[src/rtl/aes_pkg.sv]
// rtl/aes_pkg.sv - shared AES types, InvMixColumns constants and GF(2^8) helpers
package aes_pkg;

    localparam logic [7:0] GF_POLY = 8'h1B;
    localparam logic [7:0] INV_C0  = 8'h0E;
    localparam logic [7:0] INV_C1  = 8'h0B;
    localparam logic [7:0] INV_C2  = 8'h0D;
    localparam logic [7:0] INV_C3  = 8'h09;

    typedef logic [31:0]  column_t;
    typedef logic [127:0] state_t;

    typedef enum logic [1:0] {
        IDLE,
        BUSY,
        DONE
    } fsm_state_t;

    function automatic logic [7:0] xtime(input logic [7:0] b);
        return {b[6:0], 1'b0} ^ (b[7] ? GF_POLY : 8'h00);
    endfunction

    // Coefficients never exceed 4 bits, so x, x^2 and x^3 terms cover every product
    function automatic logic [7:0] gf_mul(input logic [7:0] a, input logic [7:0] c);
        logic [7:0] x1, x2, x3;
        x1 = xtime(a);
        x2 = xtime(x1);
        x3 = xtime(x2);
        return (c[0] ? a  : 8'h00) ^ (c[1] ? x1 : 8'h00) ^
               (c[2] ? x2 : 8'h00) ^ (c[3] ? x3 : 8'h00);
    endfunction

endpackage

[src/rtl/inv_mixcolumns_seq_if.sv]
// rtl/inv_mixcolumns_seq_if.sv - input/output state handshake bundle
interface inv_mixcolumns_seq_if import aes_pkg::*; ();
    logic   in_valid;
    logic   in_ready;
    state_t in_data;
    logic   out_valid;
    logic   out_ready;
    state_t out_data;

    modport master (
        output in_valid, in_data, out_ready,
        input  in_ready, out_valid, out_data
    );

    modport slave (
        input  in_valid, in_data, out_ready,
        output in_ready, out_valid, out_data
    );
endinterface

[src/rtl/inv_mixcolumn_col.sv]
// rtl/inv_mixcolumn_col.sv - combinational InvMixColumns on one 32-bit column
module inv_mixcolumn_col import aes_pkg::*; (
    input  column_t col_in,
    output column_t col_out
);
    logic [7:0] a0, a1, a2, a3;

    assign {a0, a1, a2, a3} = col_in;

    assign col_out[31:24] = gf_mul(a0, INV_C0) ^ gf_mul(a1, INV_C1) ^ gf_mul(a2, INV_C2) ^ gf_mul(a3, INV_C3);
    assign col_out[23:16] = gf_mul(a0, INV_C3) ^ gf_mul(a1, INV_C0) ^ gf_mul(a2, INV_C1) ^ gf_mul(a3, INV_C2);
    assign col_out[15:8]  = gf_mul(a0, INV_C2) ^ gf_mul(a1, INV_C3) ^ gf_mul(a2, INV_C0) ^ gf_mul(a3, INV_C1);
    assign col_out[7:0]   = gf_mul(a0, INV_C1) ^ gf_mul(a1, INV_C2) ^ gf_mul(a2, INV_C3) ^ gf_mul(a3, INV_C0);
endmodule

[src/rtl/inv_mixcolumns_seq.sv]
// rtl/inv_mixcolumns_seq.sv - iterative InvMixColumns, COLS_PER_CYCLE columns per clock
module inv_mixcolumns_seq import aes_pkg::*; #(
    parameter int COLS_PER_CYCLE = 1
) (
    input  logic                 clk,
    input  logic                 reset,
    inv_mixcolumns_seq_if.slave  bus
);
    if (!(COLS_PER_CYCLE == 1 || COLS_PER_CYCLE == 2 || COLS_PER_CYCLE == 4)) begin : g_bad_cpc
        $error("inv_mixcolumns_seq: COLS_PER_CYCLE must be 1, 2 or 4");
    end

    localparam int         NCYC = 4 / COLS_PER_CYCLE;
    localparam logic [1:0] LAST = 2'(NCYC - 1);

    fsm_state_t       state, state_next;
    logic [1:0]       cnt, cnt_next;
    // work[3] holds column 0 so the packed layout matches FIPS-197 byte order
    column_t [3:0]    work, work_next;

    logic [1:0]       sel     [COLS_PER_CYCLE];
    column_t          col_out [COLS_PER_CYCLE];

    for (genvar g = 0; g < COLS_PER_CYCLE; g++) begin : g_col
        assign sel[g] = cnt * 2'(COLS_PER_CYCLE) + 2'(g);

        inv_mixcolumn_col u_col (
            .col_in  (work[~sel[g]]),
            .col_out (col_out[g])
        );
    end

    always_ff @(posedge clk) begin
        if (reset) begin
            state <= IDLE;
            cnt   <= 2'd0;
            work  <= '0;
        end else begin
            state <= state_next;
            cnt   <= cnt_next;
            work  <= work_next;
        end
    end

    always_comb begin
        state_next = state;
        cnt_next   = cnt;
        work_next  = work;
        unique case (state)
            IDLE: begin
                if (bus.in_valid && bus.in_ready) begin
                    work_next  = bus.in_data;
                    cnt_next   = 2'd0;
                    state_next = BUSY;
                end
            end
            BUSY: begin
                for (int i = 0; i < COLS_PER_CYCLE; i++) begin
                    work_next[~sel[i]] = col_out[i];
                end
                if (cnt == LAST) begin
                    cnt_next   = 2'd0;
                    state_next = DONE;
                end else begin
                    cnt_next = cnt + 2'd1;
                end
            end
            DONE: begin
                if (bus.out_ready) begin
                    state_next = IDLE;
                end
            end
            default: state_next = IDLE;
        endcase
    end

    assign bus.in_ready  = (state == IDLE) && !reset;
    assign bus.out_valid = (state == DONE);
    assign bus.out_data  = work;
endmodule

[src/flat_wrapper.sv]
// flat-port wrapper written by rule: the top's interface ports become plain ports
module inv_mixcolumns_seq_flat import aes_pkg::*;
#(
    parameter int COLS_PER_CYCLE = 1
)
  (clk, reset, bus_in_valid, bus_in_data, bus_out_ready, bus_in_ready, bus_out_valid, bus_out_data);
  inv_mixcolumns_seq_if bus_i ();
  input  logic clk;
  input  logic reset;
  input wire logic [$bits(bus_i.in_valid)-1:0] bus_in_valid;
  input wire logic [$bits(bus_i.in_data)-1:0] bus_in_data;
  input wire logic [$bits(bus_i.out_ready)-1:0] bus_out_ready;
  output wire logic [$bits(bus_i.in_ready)-1:0] bus_in_ready;
  output wire logic [$bits(bus_i.out_valid)-1:0] bus_out_valid;
  output wire logic [$bits(bus_i.out_data)-1:0] bus_out_data;
  assign bus_i.in_valid = bus_in_valid;
  assign bus_i.in_data = bus_in_data;
  assign bus_i.out_ready = bus_out_ready;
  assign bus_in_ready = bus_i.in_ready;
  assign bus_out_valid = bus_i.out_valid;
  assign bus_out_data = bus_i.out_data;
  inv_mixcolumns_seq #(.COLS_PER_CYCLE(COLS_PER_CYCLE)) u_core (.clk(clk), .reset(reset), .bus(bus_i));
endmodule
[config.mk]
export PLATFORM = ihp-sg13g2
export DESIGN_NAME = inv_mixcolumns_seq_flat
export DESIGN_NICKNAME = d
export VERILOG_FILES = /design/src/rtl/aes_pkg.sv /design/src/rtl/inv_mixcolumns_seq_if.sv /design/src/rtl/inv_mixcolumn_col.sv /design/src/rtl/inv_mixcolumns_seq.sv /design/src/flat_wrapper.sv
export SDC_FILE = /design/constraint.sdc
export NUM_CORES = 1
export LEC_CHECK = 0
export ABC_AREA = 1
export BUFFER_PORTS_ARGS = -buffer_cell sg13g2_buf_2
export CORE_MARGIN = 35
export CORE_UTILIZATION = 30
export DETAILED_ROUTE_END_ITERATION = 6
export PLACE_DENSITY = 0.57
export SYNTH_ARGS = -nofsm -noshare
export SYNTH_HDL_FRONTEND = slang
export SYNTH_SLANG_ARGS = --single-unit
[constraint.sdc]
create_clock -name clk -period 5.31 [get_ports clk]
set_input_delay 0.7965 -clock clk [delete_from_list [all_inputs] [get_ports clk]]
set_output_delay 0.7965 -clock clk [all_outputs]
set_load 0.005 [all_outputs]
Word level (Yosys, flattened, before mapping). Cells that the tools add are included. W data, S select, Z words.

Add/sub/neg operators: 1. $lt $le $gt $ge: 2. Equal/unequal tests: 6. Mux-type cells: 26. Bitwise operators: 53. Reductions and logical operators: 8.

Operators by type and width (number): $xor A8 B8 Y8 (43); $pmux W128 S2 (1); $bwmux W128 (1); $mux W128 (1); $xor A8 B5 Y8 (9); $bmux W32 S2 (1); $demux W32 S2 (1); $mux W32 (2); $mux W5 (12); $mux W2 (5); $pmux W2 S3 (1); $eq A2 B2 Y1 const B (2); $ne A2 B1 Y1 const B (2); $pmux W2 S2 (1); $logic_and A1 B1 Y1 (3); $lt A2 B3 Y1 const B (1); $reduce_and A3 Y1 (1); $add A2 B1 Y2 const B (1); $eq A2 B1 Y1 const B (1); $ge A2 B1 Y1 const B (1); $logic_not A2 Y1 (1); $ne A2 B2 Y1 const B (1); $not A2 Y2 (1); $reduce_and A2 Y1 (1); 2 further kinds (2).

Flip-flop bits (word level): 132. Input port bits: 132. Output and inout port bits: 130. Logic and storage cells: 102.

Logic depth before layout (Yosys ltp). Gate-level depths: netlist of the first run.

Depth in word-level cells: 15. Depth in mapped cells: 21. Mapped depth without buffers: 19.

Modules after synthesis. Synthesis of the first run repeated with hierarchy kept, for this count alone.

Cell total of the unflattened synthesis: 1932. Area total of the unflattened synthesis: 24555.5 um^2.

Modules (own cells, without submodules): inv_mixcolumns_seq (instances 1, cells an instance 1390, area an instance 18480.9 um^2, seq. area each 6466.5 um^2); inv_mixcolumn_col (instances 1, cells an instance 542, area an instance 6074.6 um^2, seq. area each 0.0 um^2).

Least setup slack after synthesis of the first run. OpenSTA, ideal clock, no wires.

Path type: input -> register. Start point: input reset. End point: register u_core.work, in the netlist u_core.bus.out_data[0]. Library setup time: 0.126 ns. Arrival: 1.805 ns. Required time: 5.184 ns. Path slack: 3.379 ns. Cell stages on the path: 9. Buffers on the path: 4. Cell sequence: buf_1 nor3_1 nand2_1 inv_1 buf_1 buf_1 buf_1 a22oi_1 a21oi_1.

Word-level cells in the longest chain between the ends: 5.

Ends and longest elaborated chain: start: declaration (line flat_wrapper.sv:9) `input logic reset;`; $logic_not A1 Y1 (line inv_mixcolumns_seq.sv:77) `assign bus.in_ready = (state == IDLE) && !reset;`; $logic_and A1 B1 Y1 (line inv_mixcolumns_seq.sv:77); via bus_in_ready (line flat_wrapper.sv:13) `output wire logic [$bits(bus_i.in_ready)-1:0] bus_in_ready;`; $logic_and A1 B1 Y1 (line inv_mixcolumns_seq.sv:51) `if (bus.in_valid && bus.in_ready) begin`; $ne A2 B1 Y1 (no source line); $reduce_and A2 Y1 (no source line); end signal: assignment (line inv_mixcolumns_seq.sv:41) `work <= work_next;`; end: declaration (line inv_mixcolumns_seq.sv:19) `column_t [3:0] work, work_next;`.

The timed path passes the listed nets, and every way through them passes these cells. A chain may end at the register's enable or synchronous reset.

Worst setup path in the final report of the first run.
Start point: register u_core.cnt[1]. End point: register u_core.work, in the netlist u_core.bus.out_data[38].

Word-level cells in the longest chain between the ends: 13. Elaborated cells on any way between the ends: 36. Classes of those cells: order compare: 2; mux: 10; bitwise: 23; reduce/logical: 1.

Ends and longest elaborated chain: start: declaration (line inv_mixcolumns_seq.sv:17) `logic [1:0] cnt, cnt_next;`; start signal: assignment (line inv_mixcolumns_seq.sv:40) `cnt <= cnt_next;`; $not A2 Y2 * (line inv_mixcolumns_seq.sv:28, inv_mixcolumns_seq.sv:59); $bmux W32 S2 (line inv_mixcolumns_seq.sv:28) `.col_in (work[~sel[g]]),`; $mux W32 (not written as such) (line inv_mixcolumns_seq.sv:28); $mux W5 (line aes_pkg.sv:20) `return {b[6:0], 1'b0} ^ (b[7] ? GF_POLY : 8'h00);`; $xor A8 B5 Y8 (2 in series) (line aes_pkg.sv:20); $xor A8 B8 Y8 (line aes_pkg.sv:20); $xor A8 B8 Y8 (line aes_pkg.sv:30) `(c[2] ? x2 : 8'h00) ^ (c[3] ? x3 : 8'h00);`; $xor A8 B8 Y8 (3 in series) (line inv_mixcolumn_col.sv:13) `assign col_out[7:0] = gf_mul(a0, INV_C1) ^ gf_mul(a1, INV_C2) ^ gf_mul(a2, INV_C3) ^ gf_mul(a3, INV_C0);`; $bwmux W128 * (line inv_mixcolumns_seq.sv:59) `work_next[~sel[i]] = col_out[i];`; $pmux W128 S2 * (line inv_mixcolumns_seq.sv:49) `unique case (state)`.

Every way passes the cells marked *; elsewhere a longest branch is shown, timed or not. The select of a mux whose other input is x is not followed.

==> results.toml, run 1 <==
[outcome]
status = "complete, but fails checks"
failed_checks = "max-fanout violations"

[cts]
postCtsSetupBuffers = 0
clockRootBuffer = "buf_8"
htreeDepth = 5
cts_tree = "done"
hold_buffers = 0
post_cts_resized = 0
numCtsBuffers = 49
cts_sinks = 132
path_clk_slew_ns = 0.02
cts_buffer_depth = 3
clock_latency_ns = 0.37

[cells_and_area]
layoutNonFillerInstCount = 1805
drive_gt1_frac = 0.182
nets = 1935
area_growth_pct = 26.5
diodes = 0

[timing]
finClkSkew_ns = 0.00753
worst_pin_slew_ns = 0.548
timing.fmax_mhz = 304
slew_viol_final = 0
setup_viol = 0
min_period_over_period = 0.619
hold_viol = 0
slew_headroom = 0.782
rsz0062_at_grt = "false"
fin_tns_setup_ns = 0
drv_fanout = 1
period_needed_ns = 3.29
post-route-worst-setup-slack_ns = 2.02

[placement]
portBuffers = 261
dpl_worst_slack_ns = 2.07
post-dp-hpwl_um = 56200
dp.cells = 1752
place_congestion = 0.583

[routing]
first_pass_iters = 5
vias = 10800
dr_wl_metal4_um = 2730
wl_per_cell_um = 36.6
ant_nets = 0
drc = 0
first_iter_violations = 696
wl_metal2_um = 32400
viasPerCell = 5.97
metal3_length_um = 30900
drt_wl_total_um = 66100

[synthesis]
mappedNetlistArea_um2 = 18000
yosysSeqAreaShare = 0.359
synth_common_cells = "nand2_1, xnor2_1, a21oi_1"
synth_area_leader_cell = "dfrbpq_1"
ys_top_cells_by_area = "dfrbpq_1, xnor2_1, nand2_1"
ys_warn_count = 1
synthFlopType = "dfrbpq_1"
synth.top_cell.area_share = 0.359
synthCells = 1347
avgSynthCellArea_um2 = 13.4
ys_ff_latch = 132
synth.distinct_cells = 27
synth_most_common_cell = "nand2_1"

[setup_path]
reg2reg_from = "u_core.cnt[1]"
ff2ff_path_depth = 14
crit_type = "flip-flop to flip-flop"
critPathLaunchType = "flip-flop"
endpoint_kind = "flip-flop"
worst-path-max-fanout = 8
worstPathArrival_ns = 3.53
worstPathRequired_ns = 5.55
cp-startpoint = "u_core.cnt[1]"

[die]
row_count = 64
die_w_um = 315
pin_count = 262
die_area_um2 = 99300
die_h_um = 315
core_um2 = 59200
start_util = 0.304
taps = 0

[min_path]
holdCritPathClass = "flip-flop to flip-flop"
hold_depth = 2
hp-start = "u_core.bus.out_data[15]"

[power]
ir_worst_vdd_v = 0.0129
power.density_nw_per_um2 = 280
p_leak_uw = 2.36

[grt]
antenna_found_initial = 0
grt_pass1_vias = 10900
grt_util_all_layers = 0.0855
grt_overflow = 0
grt_max_degree = 17
grt_pass1_wl_um = 92400

[job]
drv_cap = 0
==> layout by cell type, fill, tap and decap left out, types with 2 or more instances in the layout <==
cell type / count
a21oi_1: 138
nand2b_1: 18
a22oi_1: 133
o21ai_1: 22
nand2_2: 6
xor2_1: 20
nand3_1: 105
nor2_1: 46
buf_16: 16
tiehi: 132
xnor2_1: 194
nor3_1: 4
nand2_1: 341
nor2b_1: 21
buf_1: 95
buf_8: 33
dfrbpq_1: 132
inv_4: 2
inv_1: 72
buf_2: 261
nor2_2: 8
==> report_power, final <==
part           switching [uW]  internal (uW)  total [uW]
Clock                     392            895        1290
Sequential                106           1550        1660
Combinational            2270           1150        3420
Total                    2770           3600        6370
==> worst paths after layout <==
check                                               end  slack, ns
worst max register to register  u_core.bus.out_data[38]       2.02
worst min-delay path            u_core.bus.out_data[15]       0.35
worst min register to register  u_core.bus.out_data[15]       0.35
worst max-delay path            u_core.bus.out_data[38]       2.02
==> routing by layer <==
layer   vias up  global-route usage  part of all wire
Metal1     5396                   -                 -
Metal2     5065               0.203              0.49
Metal3      318               0.144              0.47
Metal4        5             0.00116             0.041
Metal5        -                   0           0.00047
==> per-stage QoR <==
stage | instance area, um2 | hold slack, ns | util | total power [uW]
finish | 22800 | 0.347 | 0.385 | 6370
global route | 22800 | 0.363 | 0.385 | 6730
CTS | 22800 | 0.348 | 0.385 | 6350
floorplan | 19000 | 0.323 | - | 3850
global placement | 21300 | 0.343 | 0.359 | 5030
detailed placement | 21300 | 0.342 | 0.359 | 5050
==> kinds of logic (layout without fill, tap and decap cells) <==
| group | count (synthesis) | count (layout) | share of synthesized area |
|---|---|---|---|
| AOI/OAI and AO/OA | 294 | 294 | 0.161 |
| and+or+nand+nor | 552 | 552 | 0.241 |
| other | 1 | 132 | 0.000403 |
| buffers and inverters | 154 | 481 | 0.0658 |
| DFF | 132 | 132 | 0.359 |
| xor gates and xnor gates | 214 | 214 | 0.172 |
==> area by class of cell <==
class | count | area (um2)
multi-input combinational | 1060 | 10400
timing repair buffer | 356 | 3060
tie | 132 | 958
inverter | 72 | 417
fill | 3967 | 36400
clock inverter | 4 | 21.8
sequential | 132 | 6470
clock buffer | 49 | 1500
==> sequential cells by signal, indices dropped and copies added (netlist names) <==
| register | flops |
|---|---|
| u_core.state | 2 |
| u_core.cnt | 2 |
| u_core.bus.out_data | 128 |
==> worst max-delay path: stages (launching register included) <==
cell and delay, ns:
dfrbpq_1 0.26, buf_1 0.24, inv_4 0.06, nor2_1 0.35
buf_1 0.27, buf_1 0.21, a21oi_1 0.12, nand2_2 0.12
xnor2_1 0.28, xnor2_1 0.30, xnor2_1 0.18, xnor2_1 0.26
xnor2_1 0.32, nand2_1 0.10, a21oi_1 0.08
Power figures use the tool's default switching activity.
==> inputs of run 2 (changes only) <==
==> constraint.sdc (replaced) <==
create_clock -name clk -period 3.43 [get_ports clk]
set_input_delay 0.5145 -clock clk [delete_from_list [all_inputs] [get_ports clk]]
set_output_delay 0.5145 -clock clk [all_outputs]
set_load 0.005 [all_outputs]
==> run 2 against run 1 <==
Compared with the run above:
- the run still ends with max-fanout violations unresolved
- final cell count increased by 0.39%
- register-to-register slack got worse by 1.6 ns
- non-clock buffer count grew 7
- sequential power rose by 55%
- routed wire length is essentially flat
- sequential share of layout area decreased by 0.070 points
- via count increased by 0.71%
- hold slack got worse by 0.012 ns
- utilization rose by 0.095 points
- clock skew increased by 0.0028 ns
- die area is the same
- critical path depth rose by 2
==> results.toml, run 2 (synthesis gave the netlist of run 1 again) <==
[grt]
grt_max_degree = 17
grt_pass1_wl_um = 91700
grt_util_all_layers = 0.0852
grt_overflow = 0
antenna_found_initial = 0
grt_pass1_vias = 11100

[cells_and_area]
final_cell_mix = "nand2_1, buf_2, xnor2_1"
diodes = 0
drive_gt1_frac = 0.183
nFillCells = 3900
area_growth_pct = 26.8
final_common_cell = "nand2_1"
nets = 1942
largest_register_ffs = 128

[die]
pin_count = 262
die_h_um = 315
die_w_um = 315
taps = 0
row_count = 64
core_um2 = 59200
die_area_um2 = 99300
start_util = 0.304

[power]
ir_worst_vdd_v = 0.0229
p_leak_uw = 2.37
power.density_nw_per_um2 = 432

[timing]
finClkSkew_ns = 0.0104
rsz0062_at_grt = "false"
timing.fmax_mhz = 331
period_needed_ns = 3.02
worst_pin_slew_ns = 0.712
fin_tns_setup_ns = 0
slew_viol_final = 0
setup_viol = 0
whs_ns = 0.336
slew_headroom = 0.716
hold_viol = 0
drv_fanout = 1
post-route-worst-setup-slack_ns = 0.410
min_period_over_period = 0.880

[outcome]
failed_checks = "max-fanout violations"
status = "complete, but fails checks"

[routing]
drt_wl_total_um = 66000
drc = 0
first_iter_violations = 708
wl_per_cell_um = 36.4
vias = 10900
first_pass_iters = 5
ant_nets = 0
viasPerCell = 5.99

[setup_path]
cpPeakStageDelay_ns = 0.29
timing.rr.end = "u_core.bus.out_data[97]"
ff2ff_path_depth = 16
cp_common_cell = "nand2_1"
critical_path.cell_chain = "buf_1 > nor2_2 > buf_2 > buf_1 > nand2_1 > nand2_1 > nor2_1 > nand2_1 > nand3_1 > nand2_1 > inv_1 > xnor2_1 > xnor2_1 > xnor2_1 > nand2_1 > a21oi_1"
crit_type = "flip-flop to flip-flop"
worstPathArrival_ns = 3.26
endpoint_kind = "flip-flop"
cpMaxStageDelayCell = "nor2_1"
worstPathRequired_ns = 3.67
crit_family = "simple AND/OR/NAND/NOR gates"
rrSetupSlack_ns = 0.41
path_buf_inv = 4
worst-path-max-fanout = 8
reg2reg_from = "u_core.cnt[0]"
critPathLaunchType = "flip-flop"

[min_path]
holdCritPathClass = "primary input to flip-flop"
min_to = "u_core.bus.out_data[14]"
hp-start = "reset"
hold_depth = 2

[cts]
postCtsSetupBuffers = 0
cts_tree = "done"
cts_sinks = 132
hold_buffers = 0
cts_buffer_depth = 3
numCtsBuffers = 49
post_cts_resized = 0
clockRootBuffer = "buf_8"
path_clk_slew_ns = 0.03
clock_latency_ns = 0.38
htreeDepth = 5

[placement]
post-dp-hpwl_um = 55900
dpl_worst_slack_ns = 0.475
portBuffers = 261
place_congestion = 0.579

[job]
drv_cap = 0
[run 2: cell count changes in the layout (fill, tap and decap cells not counted), sizes merged]
cell,delta
buf,+7
[run 2: per-layer routing]
layer   routed length [um]  vias up  track usage
Metal1                   -     5397            -
Metal2               32700     5143        0.199
Metal3               31200      315        0.146
Metal4                2090        6     0.000471
Metal5                  65        -            0
[run 2: worst max path at each step]
stage | cells after the start | from | slack (ns) | end
after floorplan | 14 | u_core.cnt[0] | 1.53 | u_core.bus.out_data[3]
after global placement | 13 | u_core.cnt[0] | 0.51 | u_core.bus.out_data[102]
after detailed placement | 16 | u_core.cnt[0] | 0.48 | u_core.bus.out_data[97]
after CTS | 16 | u_core.cnt[0] | 0.45 | u_core.bus.out_data[97]
after global routing | 16 | u_core.cnt[0] | 0.12 | u_core.bus.out_data[97]
final | 16 | u_core.cnt[0] | 0.41 | u_core.bus.out_data[97]
[run 2: cell type report]
type                            count  area (um2)  area share
Inverter                           72         417      0.0183
Timing Repair Buffer              363        3110       0.136
Multi-Input combinational cell   1060       10400       0.454
Clock buffer                       49        1500      0.0659
Sequential cell                   132        6470       0.283
Tie cell                          132         958      0.0419
Clock inverter                      4        21.8    0.000953
[run 2: through the flow]
step / total power, uW / area, um2 / std cells / util
3_5_place_dp: 7790 / 21300 / 1759 / 0.360
2_1_floorplan: 5960 / 19000 / 1478 / -
6_report: 9860 / 22800 / 1812 / 0.386
4_1_cts: 9820 / 22800 / 1812 / 0.386
5_1_grt: 10400 / 22800 / 1812 / 0.386
3_3_place_gp: 7780 / 21300 / 1759 / 0.360
[run 2: power breakdown]
group | internal, uW | total (uW) | switching (uW)
Sequential | 2400 | 2570 | 163
Clock | 1390 | 2010 | 621
Combinational | 1790 | 5290 | 3500
Total | 5580 | 9860 | 4280
==> inputs of run 3 (changes only) <==
--- a/config.mk
+++ b/config.mk
@@ -9,6 +9,7 @@
 export BUFFER_PORTS_ARGS = -buffer_cell sg13g2_buf_2
 export CORE_MARGIN = 35
 export CORE_UTILIZATION = 30
+export CTS_BUF_LIST = sg13g2_buf_2 sg13g2_buf_4 sg13g2_buf_8
 export DETAILED_ROUTE_END_ITERATION = 6
 export PLACE_DENSITY = 0.57
 export SYNTH_ARGS = -nofsm -noshare
==> run 3 against run 2 <==
Compared with the run above:
- the run still ends with max-fanout violations unresolved
- critical path depth unchanged
- clock-buffer cell count stayed put
- via count shrank 0.26%
- clock skew is 0.0042 ns lower
- sequential share of layout area increased by 0.44 points
- routed wire length barely moved
- design area fell by 1.5%
- largest power group unchanged
- highest routed layer unchanged
==> results.toml, run 3 (synthesis gave the netlist of run 1 again) <==
[die]
die_w_um = 315
die_area_um2 = 99300
row_count = 64
core_um2 = 59200
pin_count = 262
start_util = 0.304
die_h_um = 315
taps = 0

[power]
power.density_nw_per_um2 = 419
ir_worst_vdd_v = 0.0227
p_leak_uw = 2.38

[timing]
rsz0062_at_grt = "false"
hold_viol = 0
fin_tns_setup_ns = 0
setup_viol = 0
finClkSkew_ns = 0.00616
timing.fmax_mhz = 328
worst_pin_slew_ns = 0.719
post-route-worst-setup-slack_ns = 0.378
slew_headroom = 0.713
min_period_over_period = 0.890
drv_fanout = 1
slew_viol_final = 0
period_needed_ns = 3.05

[cells_and_area]
largest_register_ffs = 128
design_area_um2 = 22500
seqCellArea_um2 = 6470
final_common_cell = "nand2_1"
diodes = 0
multi_input_area_um2 = 10400
area_growth_pct = 24.8
nFillCells = 3934
layoutNonFillerInstCount = 1812
nets = 1942
final_cell_mix = "nand2_1, buf_2, xnor2_1"
drive_gt1_frac = 0.183

[setup_path]
path_buf_inv = 4
crit_type = "flip-flop to flip-flop"
endpoint_kind = "flip-flop"
worst-path-max-fanout = 8
worstPathArrival_ns = 3.23
critical_path.cell_chain = "buf_1 > nor2_2 > buf_2 > buf_1 > nand2_1 > nand2_1 > nor2_1 > nand2_1 > nand3_1 > nand2_1 > inv_1 > xnor2_1 > xnor2_1 > xnor2_1 > nand2_1 > a21oi_1"
crit_end = "u_core.bus.out_data[97]"
cp-startpoint = "u_core.cnt[0]"
crit_family = "simple AND/OR/NAND/NOR gates"
critPathLaunchType = "flip-flop"
cp_common_cell = "nand2_1"
ff2ff_path_depth = 16
cpPeakStageDelay_ns = 0.30
reg2reg_from = "u_core.cnt[0]"
worstPathRequired_ns = 3.61
timing.rr.end = "u_core.bus.out_data[97]"
path_depth = 16
rrSetupSlack_ns = 0.38
cpMaxStageDelayCell = "nor2_1"

[cts]
htreeDepth = 5
cts_tree = "done"
postCtsSetupBuffers = 0
numCtsBuffers = 49
clockRootBuffer = "buf_8"
cts_sinks = 132
post_cts_resized = 0
hold_buffers = 0
clock_latency_ns = 0.31
path_clk_slew_ns = 0.03
cts_buffer_depth = 3

[placement]
dpl_worst_slack_ns = 0.475
place_congestion = 0.579
portBuffers = 261
place_area_um2 = 21300
dp.cells = 1759
post-dp-hpwl_um = 55900

[grt]
grt_use_metal3 = 0.146
antenna_found_initial = 0
grt_pass1_wl_um = 91700
grt_max_degree = 17
grt_util_all_layers = 0.0852
grtUsagemetal2 = 0.199
grt_overflow = 0
top_usage_layer = "Metal2"
use_metal4 = 0.000471
grt_pass1_vias = 11100

[routing]
vias = 10800
drc = 0
metal3_length_um = 31200
drt_wl_total_um = 66000
wl_metal2_um = 32700
ant_nets = 0
first_iter_violations = 683
wl_per_cell_um = 36.4
first_pass_iters = 5
viasPerCell = 5.98
dr_wl_metal4_um = 2070

[min_path]
holdCritPathClass = "flip-flop to flip-flop"

[outcome]
failed_checks = "max-fanout violations"
status = "complete, but fails checks"

[job]
drv_cap = 0
-- run 3: layout make-up --
class | count | share of cell area
clock buffer | 49 | 0.0514
tie | 132 | 0.0426
multi-input combinational | 1060 | 0.461
sequential | 132 | 0.287
inverter | 72 | 0.0186
clock inverter | 4 | 0.000968
timing repair buffer | 363 | 0.138
-- run 3: layer usage --
| layer | vias to the layer above | share of wire |
|---|---|---|
| Metal1 | 5389 | - |
| Metal2 | 5105 | 0.50 |
| Metal3 | 337 | 0.47 |
| Metal4 | 2 | 0.031 |
| Metal5 | - | 0.00018 |
-- run 3: worst reg2reg max path: stages (launching register included) --
cell and delay (ns):
dfrbpq_1 0.24, buf_1 0.21, nor2_2 0.15, buf_2 0.17
buf_1 0.18, nand2_1 0.06, nand2_1 0.05, nor2_1 0.30
nand2_1 0.14, nand3_1 0.15, nand2_1 0.26, inv_1 0.17
xnor2_1 0.22, xnor2_1 0.15, xnor2_1 0.27, nand2_1 0.10
a21oi_1 0.09
-- run 3: metrics by stage --
| step | utilization | power [uW] | hold WS, ns |
|---|---|---|---|
| 2_1_floorplan | - | 5960 | 0.323 |
| 3_3_place_gp | 0.360 | 7780 | 0.346 |
| 3_5_place_dp | 0.360 | 7790 | 0.348 |
| 4_1_cts | 0.380 | 9420 | 0.358 |
| 5_1_grt | 0.380 | 9990 | 0.356 |
| 6_report | 0.380 | 9430 | 0.361 |
-- run 3: how the worst min path moves through the flow --
stage | to | from | cells past startpoint | slack (ns)
floorplan | u_core.bus.out_data[15] | u_core.bus.out_data[15] | 2 | 0.32
global placement | u_core.bus.out_data[15] | u_core.bus.out_data[15] | 2 | 0.35
detailed placement | u_core.cnt[0] | u_core.state[0] | 2 | 0.35
CTS | u_core.cnt[0] | u_core.state[0] | 2 | 0.36
global route | u_core.bus.out_data[14] | reset | 2 | 0.36
finish | u_core.cnt[0] | u_core.state[0] | 2 | 0.36
-- run 3: power breakdown --
group | switching (uW) | internal (uW)
Clock | 560 | 1050
Sequential | 160 | 2400
Combinational | 3470 | 1790
Total | 4190 | 5240
